$ cat src/rtl/ssd1306_pkg.sv
// Shared constants for the SSD1306 SPI responder: opcodes, argument classes
// and the command parser state encoding.
package ssd1306_pkg;

    localparam logic [7:0] CMD_ADDR_MODE = 8'h20;
    localparam logic [7:0] CMD_SET_COL   = 8'h21;
    localparam logic [7:0] CMD_SET_PAGE  = 8'h22;
    localparam logic [7:0] CMD_DISP_OFF  = 8'hAE;
    localparam logic [7:0] CMD_DISP_ON   = 8'hAF;

    // Parser state encoding; the parser register is typed parser_state_t.
    typedef logic [1:0] parser_state_t;
    localparam parser_state_t P_IDLE = 2'd0;
    localparam parser_state_t P_ARG1 = 2'd1;
    localparam parser_state_t P_ARG2 = 2'd2;
    localparam parser_state_t P_SKIP = 2'd3;

    // Opcodes followed by exactly one argument byte that we do not model.
    function automatic logic is_single_arg(input logic [7:0] op);
        case (op)
            8'h20, 8'h81, 8'h8D, 8'hA8, 8'hD3,
            8'hD5, 8'hD9, 8'hDA, 8'hDB: return 1'b1;
            default:                    return 1'b0;
        endcase
    endfunction

endpackage

$ cat src/rtl/ssd1306_spi_rx.sv
// SPI mode-0 byte receiver: synchronizes the four pins, detects rising SCK
// and assembles MSB-first bytes, tagging each with its DC level.
module ssd1306_spi_rx (
    input  logic       clk,
    input  logic       rst_n,
    input  logic       pin_csn,
    input  logic       pin_dc,
    input  logic       pin_sck,
    input  logic       pin_mosi,
    output logic       byte_stb,
    output logic [7:0] byte_data,
    output logic       byte_dc
);

    logic [1:0] csn_sync;
    logic [1:0] dc_sync;
    logic [1:0] sck_sync;
    logic [1:0] mosi_sync;
    logic       sck_prev;
    logic [2:0] bit_cnt;
    logic [6:0] shift;
    logic       sck_rise;

    // CS# synchronizer resets to "deselected" so no SCK edge is honoured
    // until CS# has actually been seen low after reset.
    always_ff @(posedge clk or negedge rst_n) begin
        if (!rst_n) begin
            csn_sync  <= 2'b11;
            dc_sync   <= 2'b00;
            sck_sync  <= 2'b00;
            mosi_sync <= 2'b00;
            sck_prev  <= 1'b0;
        end else begin
            csn_sync  <= {csn_sync[0], pin_csn};
            dc_sync   <= {dc_sync[0], pin_dc};
            sck_sync  <= {sck_sync[0], pin_sck};
            mosi_sync <= {mosi_sync[0], pin_mosi};
            sck_prev  <= sck_sync[1];
        end
    end

    assign sck_rise = sck_sync[1] & ~sck_prev;

    always_ff @(posedge clk or negedge rst_n) begin
        if (!rst_n) begin
            bit_cnt   <= 3'd0;
            shift     <= 7'd0;
            byte_stb  <= 1'b0;
            byte_data <= 8'd0;
            byte_dc   <= 1'b0;
        end else begin
            byte_stb <= 1'b0;
            if (csn_sync[1]) begin
                bit_cnt <= 3'd0;
            end else if (sck_rise) begin
                if (bit_cnt == 3'd7) begin
                    byte_data <= {shift, mosi_sync[1]};
                    byte_dc   <= dc_sync[1];
                    byte_stb  <= 1'b1;
                    bit_cnt   <= 3'd0;
                end else begin
                    shift   <= {shift[5:0], mosi_sync[1]};
                    bit_cnt <= bit_cnt + 3'd1;
                end
            end
        end
    end

endmodule

$ cat src/rtl/ssd1306_spi_sink.sv
// Display-side model of the SSD1306 SPI link: parses the command stream and
// turns data bytes into addressed framebuffer writes (horizontal mode only).
module ssd1306_spi_sink
    import ssd1306_pkg::*;
#(
    parameter int COLUMNS = 128,
    parameter int PAGES   = 4,
    parameter int ADDR_W  = $clog2(COLUMNS * PAGES)
) (
    input  logic              clk_in,
    input  logic              resetn_in,
    input  logic              oled_csn_in,
    input  logic              oled_dc_in,
    input  logic              oled_clk_in,
    input  logic              oled_mosi_in,
    output logic              fb_we_out,
    output logic [ADDR_W-1:0] fb_addr_out,
    output logic [7:0]        fb_data_out,
    output logic              cmd_stb_out,
    output logic [7:0]        cmd_out,
    output logic              display_on_out
);

    localparam int CW = $clog2(COLUMNS);
    localparam int PW = $clog2(PAGES);

    logic          byte_stb;
    logic [7:0]    byte_data;
    logic          byte_dc;

    parser_state_t parser_state;
    logic [7:0]    pending_op;
    logic [CW-1:0] arg_col;
    logic [PW-1:0] arg_page;
    logic [CW-1:0] col_start, col_end, col_ptr;
    logic [PW-1:0] page_start, page_end, page_ptr;

    ssd1306_spi_rx u_rx (
        .clk       (clk_in),
        .rst_n     (resetn_in),
        .pin_csn   (oled_csn_in),
        .pin_dc    (oled_dc_in),
        .pin_sck   (oled_clk_in),
        .pin_mosi  (oled_mosi_in),
        .byte_stb  (byte_stb),
        .byte_data (byte_data),
        .byte_dc   (byte_dc)
    );

    always_ff @(posedge clk_in or negedge resetn_in) begin
        if (!resetn_in) begin
            parser_state   <= P_IDLE;
            pending_op     <= 8'd0;
            arg_col        <= '0;
            arg_page       <= '0;
            col_start      <= '0;
            col_end        <= CW'(COLUMNS - 1);
            col_ptr        <= '0;
            page_start     <= '0;
            page_end       <= PW'(PAGES - 1);
            page_ptr       <= '0;
            fb_we_out      <= 1'b0;
            fb_addr_out    <= '0;
            fb_data_out    <= 8'd0;
            cmd_stb_out    <= 1'b0;
            cmd_out        <= 8'd0;
            display_on_out <= 1'b0;
        end else begin
            fb_we_out   <= 1'b0;
            cmd_stb_out <= 1'b0;
            if (byte_stb) begin
                if (byte_dc) begin
                    // Data byte: always a pixel write; aborts any half-parsed command.
                    fb_we_out    <= 1'b1;
                    fb_addr_out  <= {page_ptr, col_ptr};
                    fb_data_out  <= byte_data;
                    parser_state <= P_IDLE;
                    if (col_ptr == col_end) begin
                        col_ptr  <= col_start;
                        page_ptr <= (page_ptr == page_end) ? page_start : page_ptr + PW'(1);
                    end else begin
                        col_ptr <= col_ptr + CW'(1);
                    end
                end else begin
                    case (parser_state)
                        P_IDLE: begin
                            pending_op <= byte_data;
                            if (byte_data == CMD_SET_COL || byte_data == CMD_SET_PAGE) begin
                                parser_state <= P_ARG1;
                            end else if (is_single_arg(byte_data)) begin
                                parser_state <= P_SKIP;
                            end else begin
                                cmd_stb_out <= 1'b1;
                                cmd_out     <= byte_data;
                                if (byte_data == CMD_DISP_ON)  display_on_out <= 1'b1;
                                if (byte_data == CMD_DISP_OFF) display_on_out <= 1'b0;
                            end
                        end
                        P_ARG1: begin
                            arg_col      <= byte_data[CW-1:0];
                            arg_page     <= byte_data[PW-1:0];
                            parser_state <= P_ARG2;
                        end
                        P_ARG2: begin
                            if (pending_op == CMD_SET_COL) begin
                                col_start <= arg_col;
                                col_end   <= byte_data[CW-1:0];
                                col_ptr   <= arg_col;
                            end else begin
                                page_start <= arg_page;
                                page_end   <= byte_data[PW-1:0];
                                page_ptr   <= arg_page;
                            end
                            cmd_stb_out  <= 1'b1;
                            cmd_out      <= pending_op;
                            parser_state <= P_IDLE;
                        end
                        default: begin
                            cmd_stb_out  <= 1'b1;
                            cmd_out      <= pending_op;
                            parser_state <= P_IDLE;
                        end
                    endcase
                end
            end
        end
    end

endmodule

$ cat config.mk
export PLATFORM = ihp-sg13g2
export DESIGN_NAME = ssd1306_spi_sink
export DESIGN_NICKNAME = d
export VERILOG_FILES = /design/src/rtl/ssd1306_pkg.sv /design/src/rtl/ssd1306_spi_rx.sv /design/src/rtl/ssd1306_spi_sink.sv
export SDC_FILE = /design/constraint.sdc
export NUM_CORES = 1
export LEC_CHECK = 0
export BUFFER_PORTS_ARGS = -buffer_cell sg13g2_buf_4
export CAP_MARGIN = 20
export CORE_ASPECT_RATIO = 0.5
export CORE_MARGIN = 35
export CORE_UTILIZATION = 45
export CTS_CLUSTER_SIZE = 6
export DETAILED_ROUTE_END_ITERATION = 10
export GPL_TIMING_DRIVEN = 1
export PLACE_DENSITY = 0.72
export SETUP_SLACK_MARGIN = 0.3
export SYNTH_ARGS = -nofsm -noshare
export SYNTH_HDL_FRONTEND = slang
export SYNTH_HIERARCHICAL = 1
export SYNTH_SLANG_ARGS = --single-unit
$ cat constraint.sdc
create_clock -name clk_in -period 1.21 [get_ports clk_in]
set_input_delay 0.242 -clock clk_in [delete_from_list [all_inputs] [get_ports clk_in]]
set_output_delay 0.242 -clock clk_in [all_outputs]
set_load 0.02 [all_outputs]
; ---- After elaboration in Yosys (flattened, before gate mapping)
; Cells that the tools add are included.
[word_totals]
regBits = 103
[classes]
addsub = 3
mux = 36
bitwise = 9
reduce_logical = 19
eq_ne = 24
[ops]
columns = operator, count
row1 = $eq 8x8->1 const B, 10
row2 = $eq 8x6->1 const B, 4
row3 = $mux 7, 4
row4 = $mux 1, 16
row5 = $mux 2, 8
row6 = $mux 8, 2
row7 = $pmux 8 s2, 1
row8 = $reduce_and 3->1, 5
row9 = $reduce_and 4->1, 3
row10 = $mux 3, 3
row11 = $reduce_or 9->1, 1
row12 = $not 1->1, 8
row13 = $reduce_bool 2->1, 4
row14 = $add 7x1->7 const B, 1
row15 = $eq 7x7->1, 1
row16 = $ne 2x2->1 const B, 3
row17 = $reduce_and 6->1, 1
row18 = $reduce_and 5->1, 1
row19 = $ne 4x3->1 const B, 1
row20 = $pmux 2 s2, 1
row21 = $reduce_and 2->1, 2
row22 = $add 3x1->3 const B, 1
row23 = $eq 3x3->1 const B, 1
row24 = $add 2x1->2 const B, 1
row25 = other kinds (8), 8

; ---- Depth between registers and ports, before layout
; Gate-level depths: netlist (run 1).
[logic_depth]
word_depth = 12
depth_mapped = 7
ltp_nobuf = 5

; ---- Hierarchy
; Netlist (run 1), hierarchy kept.
[by_module_without_submodules]
columns = mod, cells_each, instances, area_per_inst_um2, seq_area_each_um2
row1 = ssd1306_spi_sink, 375, 1, 6816.2, 3527.2
row2 = ssd1306_spi_rx, 63, 1, 1917.8, 1420.7

; ---- Worst setup path after synthesis (run 1)
; OpenSTA, ideal clock, no wires.
[synth_path]
path_type = reg2reg
from = reg u_rx.byte_data[3]
to = reg cmd_stb_out
required_ns = 1.091
period_less_slack_ns = 1.160
stages_incl_launch_ff = 7
n_path_buf = 2
setup_slack_ns = 0.050
setup_ns = 0.119
t_arrival_ns = 1.041
cell_sequence = dfrbpq_1 -> buf_8 -> mux2_1 -> nor4_2 -> buf_8 -> nor3_1 -> or2_1
[synth_via]
elab_chain_len = 12
[synth_rtl]
columns = item, line
row1 = "start, declared", ssd1306_spi_rx.sv:11  ; output logic [7:0] byte_data,
row2 = "start signal, assigned", ssd1306_spi_rx.sv:57  ; byte_data <= {shift, mosi_sync[1]};
row3 = $eq 8x6->1 or $eq 8x8->1 (tied branches), ssd1306_pkg.sv:20  ; case (op)
row4 = $reduce_or 9->1, ssd1306_pkg.sv:20
row5 = $mux 1, ssd1306_pkg.sv:20
row6 = $mux 1, ssd1306_spi_sink.sv:88  ; if (byte_data == CMD_SET_COL || byte_data == CMD_SET_PAGE) begin
row7 = $mux 1, ssd1306_spi_sink.sv:85  ; case (parser_state)
row8 = $mux 1, ssd1306_spi_sink.sv:72  ; if (byte_dc) begin
row9 = $mux 1, ssd1306_spi_sink.sv:71  ; if (byte_stb) begin
row10 = $mux 1, ssd1306_spi_sink.sv:90  ; end else if (is_single_arg(byte_data)) begin
row11 = $mux 1 (*), ssd1306_spi_sink.sv:88
row12 = $pmux 1 s2 (*), ssd1306_spi_sink.sv:85
row13 = $mux 1 (*), ssd1306_spi_sink.sv:72
row14 = $mux 1 (*), ssd1306_spi_sink.sv:71
row15 = "end signal, assigned", ssd1306_spi_sink.sv:65  ; cmd_stb_out <= 1'b0;
row16 = "end signal, assigned", ssd1306_spi_sink.sv:70  ; cmd_stb_out <= 1'b0;
row17 = "end signal, assigned", ssd1306_spi_sink.sv:93  ; cmd_stb_out <= 1'b1;
row18 = "end, declared", ssd1306_spi_sink.sv:19  ; output logic cmd_stb_out,
; Every way passes the cells marked *; elsewhere a longest branch is shown, timed or not. The select of a mux whose other input is x is not followed.
; A chain may end at the register's enable or synchronous reset.

; ---- Worst setup path in the final report (run 1)
[layout_path]
from = reg u_rx.byte_data[0]
to = reg cmd_out[6]
[layout_via]
elab_chain_len = 9
[layout_rtl]
columns = item, line
row1 = $eq 8x6->1 or $eq 8x8->1 (tied branches), ssd1306_pkg.sv:20
row2 = $reduce_or 9->1, ssd1306_pkg.sv:20
row3 = $mux 1, ssd1306_pkg.sv:20
row4 = $mux 1, ssd1306_spi_sink.sv:88
row5 = $mux 1, ssd1306_spi_sink.sv:85
row6 = $mux 1, ssd1306_spi_sink.sv:72
row7 = $mux 1, ssd1306_spi_sink.sv:71
row8 = $ne 2x2->1 (no source line), n/a
row9 = $reduce_and 5->1 (no source line) (*), n/a
row10 = "end signal, assigned", ssd1306_spi_sink.sv:94  ; cmd_out <= byte_data;
row11 = "end signal, assigned", ssd1306_spi_sink.sv:115  ; cmd_out <= pending_op;
row12 = "end signal, assigned", ssd1306_spi_sink.sv:120  ; cmd_out <= pending_op;
row13 = "end, declared", ssd1306_spi_sink.sv:20  ; output logic [7:0] cmd_out,
; Marks and branches as above.

==> impl_metrics.json, run 1 <==
{
  "startpoint_type": "flop",
  "drt_iter0_drc": 211,
  "post-route-util": 0.618,
  "fin_nets": 612,
  "gp_congestion": 0.471,
  "die_h_um": 169,
  "synthDistinctLibCells": 33,
  "final_common_cell": "buf_1",
  "h-tree-depth": 4,
  "seq_power_share": 0.597,
  "holdBufCountCts": 0,
  "final_cell_mix": "buf_1 (78), dfrbpq_1 (76), mux2_1 (54), buf_2 (40), buf_4 (38)",
  "synth_nets": 444,
  "wl_um": 17600,
  "wire_per_inst_um": 28.5,
  "ys_dominant_reg_cell": "dfrbpq_1",
  "r2r_setup_slack_ns": 0.01,
  "clock-sinks": 101,
  "synthToLayoutAreaGrowth_pct": 31.6,
  "synth_cells": 438,
  "finalHoldViolations": 0,
  "finalCritPeriodShare": 0.989,
  "max-slew-margin-rel": 0.901,
  "clk_pin_slew_worst_paths_ns": 0.03,
  "core_area_mm2": 0.0186,
  "worst_hold_slack_ns": 0.0350,
  "rsz0062_at_grt": "yes",
  "peakVddDrop_v": 0.0161,
  "grt_antenna_before_repair": 0,
  "multiInputGateArea_mm2": 0.00363,
  "die_w_um": 267,
  "dr.pass1.iters": 5,
  "status": "finished, violations left",
  "wl_metal2_um": 9370,
  "metal4WireLength_um": 735,
  "grt_usage": 0.0495,
  "tightest_slew_ns": 0.247,
  "place_area_mm2": 0.00967,
  "antennaDiodeCount": 0,
  "worstPathArrival_ns": 1.37,
  "place_hpwl_um": 11700,
  "clkPwrFrac": 0.386,
  "wl_metal3_um": 7480,
  "rows": 25,
  "pin_count": 34,
  "port_buffers": 33,
  "failed_checks": "max-fanout violations",
  "seq_area_mm2": 0.00499,
  "power_frac_comb": 0.017,
  "grt_max_degree": 17,
  "slew_violations": 0,
  "cts_tree": "done",
  "route.vias.total": 3942,
  "min_path_type": "input pin to flop",
  "ys_ff_latch": 101,
  "insertion_delay_ns": 0.30,
  "nWellTaps": 0,
  "place_ws_ns": -0.0111,
  "setup.worst_path.class": "flop to flop",
  "cap_violations": 0,
  "intPower_mw": 6.76,
  "max_freq_mhz": 836,
  "initial_core_util": 0.470,
  "setup_viol_count_final": 0,
  "grt_pass1_vias": 3977,
  "dieArea_mm2": 0.0450,
  "drcViolationCount": 0,
  "vias_per_cell": 6.38,
  "syn_area_per_cell_um2": 19.9,
  "p_sw_frac": 0.142,
  "p_leak_nw": 552,
  "syn_area_mm2": 0.00873,
  "switchingPower_mw": 1.12,
  "nFillCells": 842,
  "powerDensity_mw_per_mm2": 686,
  "cts_buffer_depth": 2,
  "setup_slack_ns": 0.0139,
  "finalClockSkew_ns": 0.00618,
  "ys_warn_count": 4,
  "power_mw": 7.89,
  "fin_area_mm2": 0.0115,
  "antenna_left": 0,
  "drv_fanout": 1,
  "cts_made_buffers": 17,
  "yosysSeqAreaShare": 0.567,
  "grt_pass1_wl_um": 26700,
  "overflow": 0,
  "finalCriticalPeriod_ns": 1.20,
  "ctsRootBufferMaster": "buf_8",
  "path_max_fanout": 8,
  "drive_above_1_share": 0.303,
  "required_ns": 1.39,
  "cp-end-kind": "flop"
}
cell type report:
cell class,count,area share
Sequential cell,101,0.434
Multi-Input combinational cell,302,0.316
Timing Repair Buffer,174,0.172
Clock buffer,20,0.0671
Clock inverter,11,0.00521
Inverter,10,0.00521
final timing paths:
check | from | end | cells past startpoint
setup / recovery | u_rx/byte_data[0] | cmd_out[6] | 7
hold / removal | oled_dc_in | u_rx/dc_sync[0] | 1
setup reg to reg | u_rx/byte_data[0] | cmd_out[6] | 7
hold reg to reg | u_rx/dc_sync[0] | u_rx/dc_sync[1] | 0
max in group asynchronous | resetn_in | u_rx/shift[5] | 3
min in group asynchronous | resetn_in | fb_addr_out[7] | 1
synthesized netlist by cell type (2+ instances only):
cell	count	share of area
mux2_1	54	0.11
nor2_2	2	0.0025
nor3_1	12	0.012
nor2_1	20	0.017
buf_1	14	0.012
nand2_1	27	0.022
inv_1	10	0.0062
buf_2	7	0.0073
nor2b_1	18	0.019
or3_1	4	0.0058
or4_1	8	0.013
a22oi_1	12	0.015
and3_1	4	0.0058
a21o_1	7	0.010
and4_1	5	0.0083
nand2b_1	6	0.0062
a221oi_1	2	0.0033
nand4_1	15	0.019
nand3b_1	5	0.0073
nand3_1	18	0.019
and2_1	4	0.0042
xor2_1	9	0.015
buf_8	4	0.011
dfrbpq_1	101	0.57
o21ai_1	34	0.035
nor2b_2	2	0.0029
a21oi_1	20	0.021
or2_1	3	0.0031
xnor2_1	7	0.012
timing repair:
action                                  4_1_cts  5_1_grt
resized for setup                            58       40
setup buffers                                45       19
gates cloned                                  0        0
endpoints found under the setup margin       83       75
pin swaps                                    42       33
critical path: stages, from the launching register on:
cell,delay [ns]
dfrbpq_2,0.24
nor2_2,0.07
a221oi_1,0.23
o21ai_1,0.13
buf_2,0.14
buf_1,0.08
or4_1,0.15
nand4_1,0.04
power by group through the flow:
stage	Clock (mW)	Sequential, mW	Combinational, mW
2_1_floorplan	0	4.73	0.0609
3_3_place_gp	0	4.74	0.127
3_5_place_dp	0	4.74	0.131
4_1_cts	3.09	4.70	0.134
5_1_grt	3.21	4.72	0.149
6_report	3.05	4.70	0.135
state kept, by name, summed over array words and instances (netlist names), 3 cells and up:
register and flops:
arg_col 7, u_rx/shift 7, u_rx/byte_data 8, fb_data_out 8, u_rx/bit_cnt 3, cmd_out 8, pending_op 8, fb_addr_out 9
col_ptr 7, col_end 7, col_start 7
metrics by stage:
step | setup TNS (ns) | std cells
global route | -0.146 | 618
CTS | 0 | 599
floorplan | 0 | 438
detailed placement | -0.0135 | 523
global placement | 0 | 523
finish | 0 | 618
metal layers:
| layer | GRT usage | part of all wire | vias up |
|---|---|---|---|
| Metal2 | 0.125 | 0.53 | 1798 |
| Metal5 | 0 | 0 | - |
| Metal1 | - | - | 1997 |
| Metal4 | 0.000283 | 0.042 | 0 |
| Metal3 | 0.0780 | 0.43 | 147 |
cells by family after synthesis:
kind of cell	after synthesis	share of synthesized area
compound gates	76	0.0862
xor+xnor	16	0.0266
buf+inv	35	0.0359
flops	101	0.567
mux	54	0.112
simple gates	156	0.173
No activity file was read; power rests on OpenSTA's default activity.
==> inputs of run 2 (changes only) <==
==> constraint.sdc (replaced) <==
create_clock -name clk_in -period 1.21 [get_ports clk_in]
set_input_delay 0 -clock clk_in [delete_from_list [all_inputs] [get_ports clk_in]]
set_output_delay 0 -clock clk_in [all_outputs]
set_load 0.02 [all_outputs]
==> run 2 against run 1 <==
  * Count of clock-buffer cells in the layout up 1
  * Largest power group unchanged
  * Routed wire length fell by 3.9%
  * Global-route usage decreased by 0.12 points
  * First-iteration DRC count fell by 5.7%
  * Flip-flop and latch count is the same
  * Design area increased by 0.38%
  * Cell count down 0.65%
  * The flow still finishes with violations (max-fanout violations)
  * Combinational power is essentially flat
  * Clock skew is 0.00067 ns lower
  * Die area unchanged
  * Critical path depth decreased by 1
==> impl_metrics.json, run 2 (same netlist as run 1, synthesis figures left out) <==
{
  "path_max_fanout": 8,
  "wl_um": 16900,
  "regMostFlops": "fb_addr_out",
  "finalCriticalPeriod_ns": 1.12,
  "setup_tns_ns": 0,
  "hold_depth": 2,
  "startpoint_type": "flop",
  "initial_core_util": 0.470,
  "pin_count": 34,
  "worstRegToRegCells": 6,
  "ctsRootBufferMaster": "buf_8",
  "dr.pass1.iters": 5,
  "h-tree-depth": 4,
  "worstReg2RegEnd": "cmd_out[3]",
  "cap_violations": 0,
  "cts_made_buffers": 17,
  "r2r_setup_slack_ns": 0.09,
  "vias_per_cell": 6.28,
  "grt_usage": 0.0483,
  "hold_path_end": "u_rx/dc_sync[0]",
  "finalCritPeriodShare": 0.928,
  "die_h_um": 169,
  "rsz0062_at_grt": "yes",
  "synthToLayoutAreaGrowth_pct": 32.1,
  "grt_pass1_wl_um": 26000,
  "worstPathArrival_ns": 1.28,
  "nWellTaps": 0,
  "r2r-start": "u_rx/byte_data[3]",
  "setup_slack_ns": 0.0877,
  "cp-end-kind": "flop",
  "max_freq_mhz": 891,
  "grt_max_degree": 17,
  "critPathLaunch": "u_rx/byte_data[3]",
  "peakVddDrop_v": 0.0126,
  "port_buffers": 33,
  "p_leak_nw": 552,
  "final_common_cell": "buf_1",
  "drive_above_1_share": 0.274,
  "multiInputGateArea_mm2": 0.00363,
  "setup_viol_count_final": 0,
  "insertion_delay_ns": 0.30,
  "drcViolationCount": 0,
  "min_path_type": "input pin to flop",
  "dieArea_mm2": 0.0450,
  "max-slew-margin-rel": 0.909,
  "cp_cell_sequence": "and2_1 -> a221oi_1 -> o21ai_1 -> buf_4 -> or4_1 -> nand4_1",
  "rows": 25,
  "failed_checks": "max-fanout violations",
  "finalHoldViolations": 0,
  "hp-start": "oled_dc_in",
  "cts_tree": "done",
  "tightest_slew_ns": 0.227,
  "slowest_stage": "dfrbpq_2",
  "powerDensity_mw_per_mm2": 684,
  "wire_per_inst_um": 27.5,
  "antennaDiodeCount": 0,
  "clk_pin_slew_worst_paths_ns": 0.03,
  "drt_iter0_drc": 199,
  "slew_violations": 0,
  "clock-sinks": 101,
  "finalClockSkew_ns": 0.00551,
  "crit_family": "simple AND/OR/NAND/NOR gates",
  "route.vias.total": 3854,
  "gp_congestion": 0.477,
  "largest_reg_flops": 9,
  "fin_nets": 607,
  "critPathBufInv": 1,
  "place_ws_ns": 0.00508,
  "overflow": 0,
  "post-route-util": 0.620,
  "die_w_um": 267,
  "setup.worst_path.class": "flop to flop",
  "required_ns": 1.36,
  "final_cell_mix": "buf_1 (85), dfrbpq_1 (78), mux2_1 (54), buf_4 (39), o21ai_1 (34)",
  "core_area_mm2": 0.0186,
  "place_hpwl_um": 12000,
  "status": "finished, violations left",
  "drv_fanout": 1,
  "cpPeakStageDelay_ns": 0.24,
  "seq_area_mm2": 0.00499,
  "antenna_left": 0,
  "cts_buffer_depth": 2,
  "grt_pass1_vias": 3940,
  "grt_antenna_before_repair": 0,
  "nFillCells": 845
}
[run 2: power by group]
part,total [mW],internal (mW),switching (mW)
combinational,0.138,0.0768,0.0615
clock,3.05,2.04,1.01
sequential,4.70,4.66,0.0484
total,7.89,6.77,1.12
[run 2: stage by stage]
step | cell area, um^2 | instances | hold slack [ns] | total power [mW]
2_1_floorplan | 8920 | 438 | 0.0322 | 4.79
3_3_place_gp | 9680 | 524 | 0.0927 | 4.87
3_5_place_dp | 9680 | 524 | 0.0923 | 4.87
4_1_cts | 11200 | 595 | 0.148 | 7.94
5_1_grt | 11500 | 614 | 0.143 | 8.07
6_report | 11500 | 614 | 0.171 | 7.89
[run 2: how the worst max path moves through the flow]
stage                       end  depth (start not counted)  slack [ns]
finish               cmd_out[3]                          6        0.09
global route         cmd_out[3]                          6       0.005
CTS                  cmd_out[0]                          6        0.09
detailed placement   cmd_out[3]                          7       0.005
global placement     cmd_out[3]                          7        0.06
floorplan           cmd_stb_out                          6        0.14
[run 2: final cells by class]
class                      instances  area share
clock inverter                    11     0.00519
sequential                       101       0.433
clock buffer                      21      0.0675
inverter                          10     0.00503
timing repair buffer             169       0.175
multi-input combinational        302       0.315
[run 2: what timing repair did]
| action | 4_1_cts | 5_1_grt |
|---|---|---|
| gates resized for setup | 62 | 40 |
| hold buffers | 5 | 0 |
| setup endpoints to repair | 77 | 74 |
| pin swaps | 35 | 20 |
| endpoints found under the hold margin | 7 | 0 |
| setup buffers | 34 | 19 |
[run 2: per-layer routing]
| metal | GRT usage | wire, um |
|---|---|---|
| Metal2 | 0.121 | 9090 |
| Metal5 | 0 | 36 |
| Metal3 | 0.0766 | 7190 |
| Metal4 | 0.000189 | 580 |
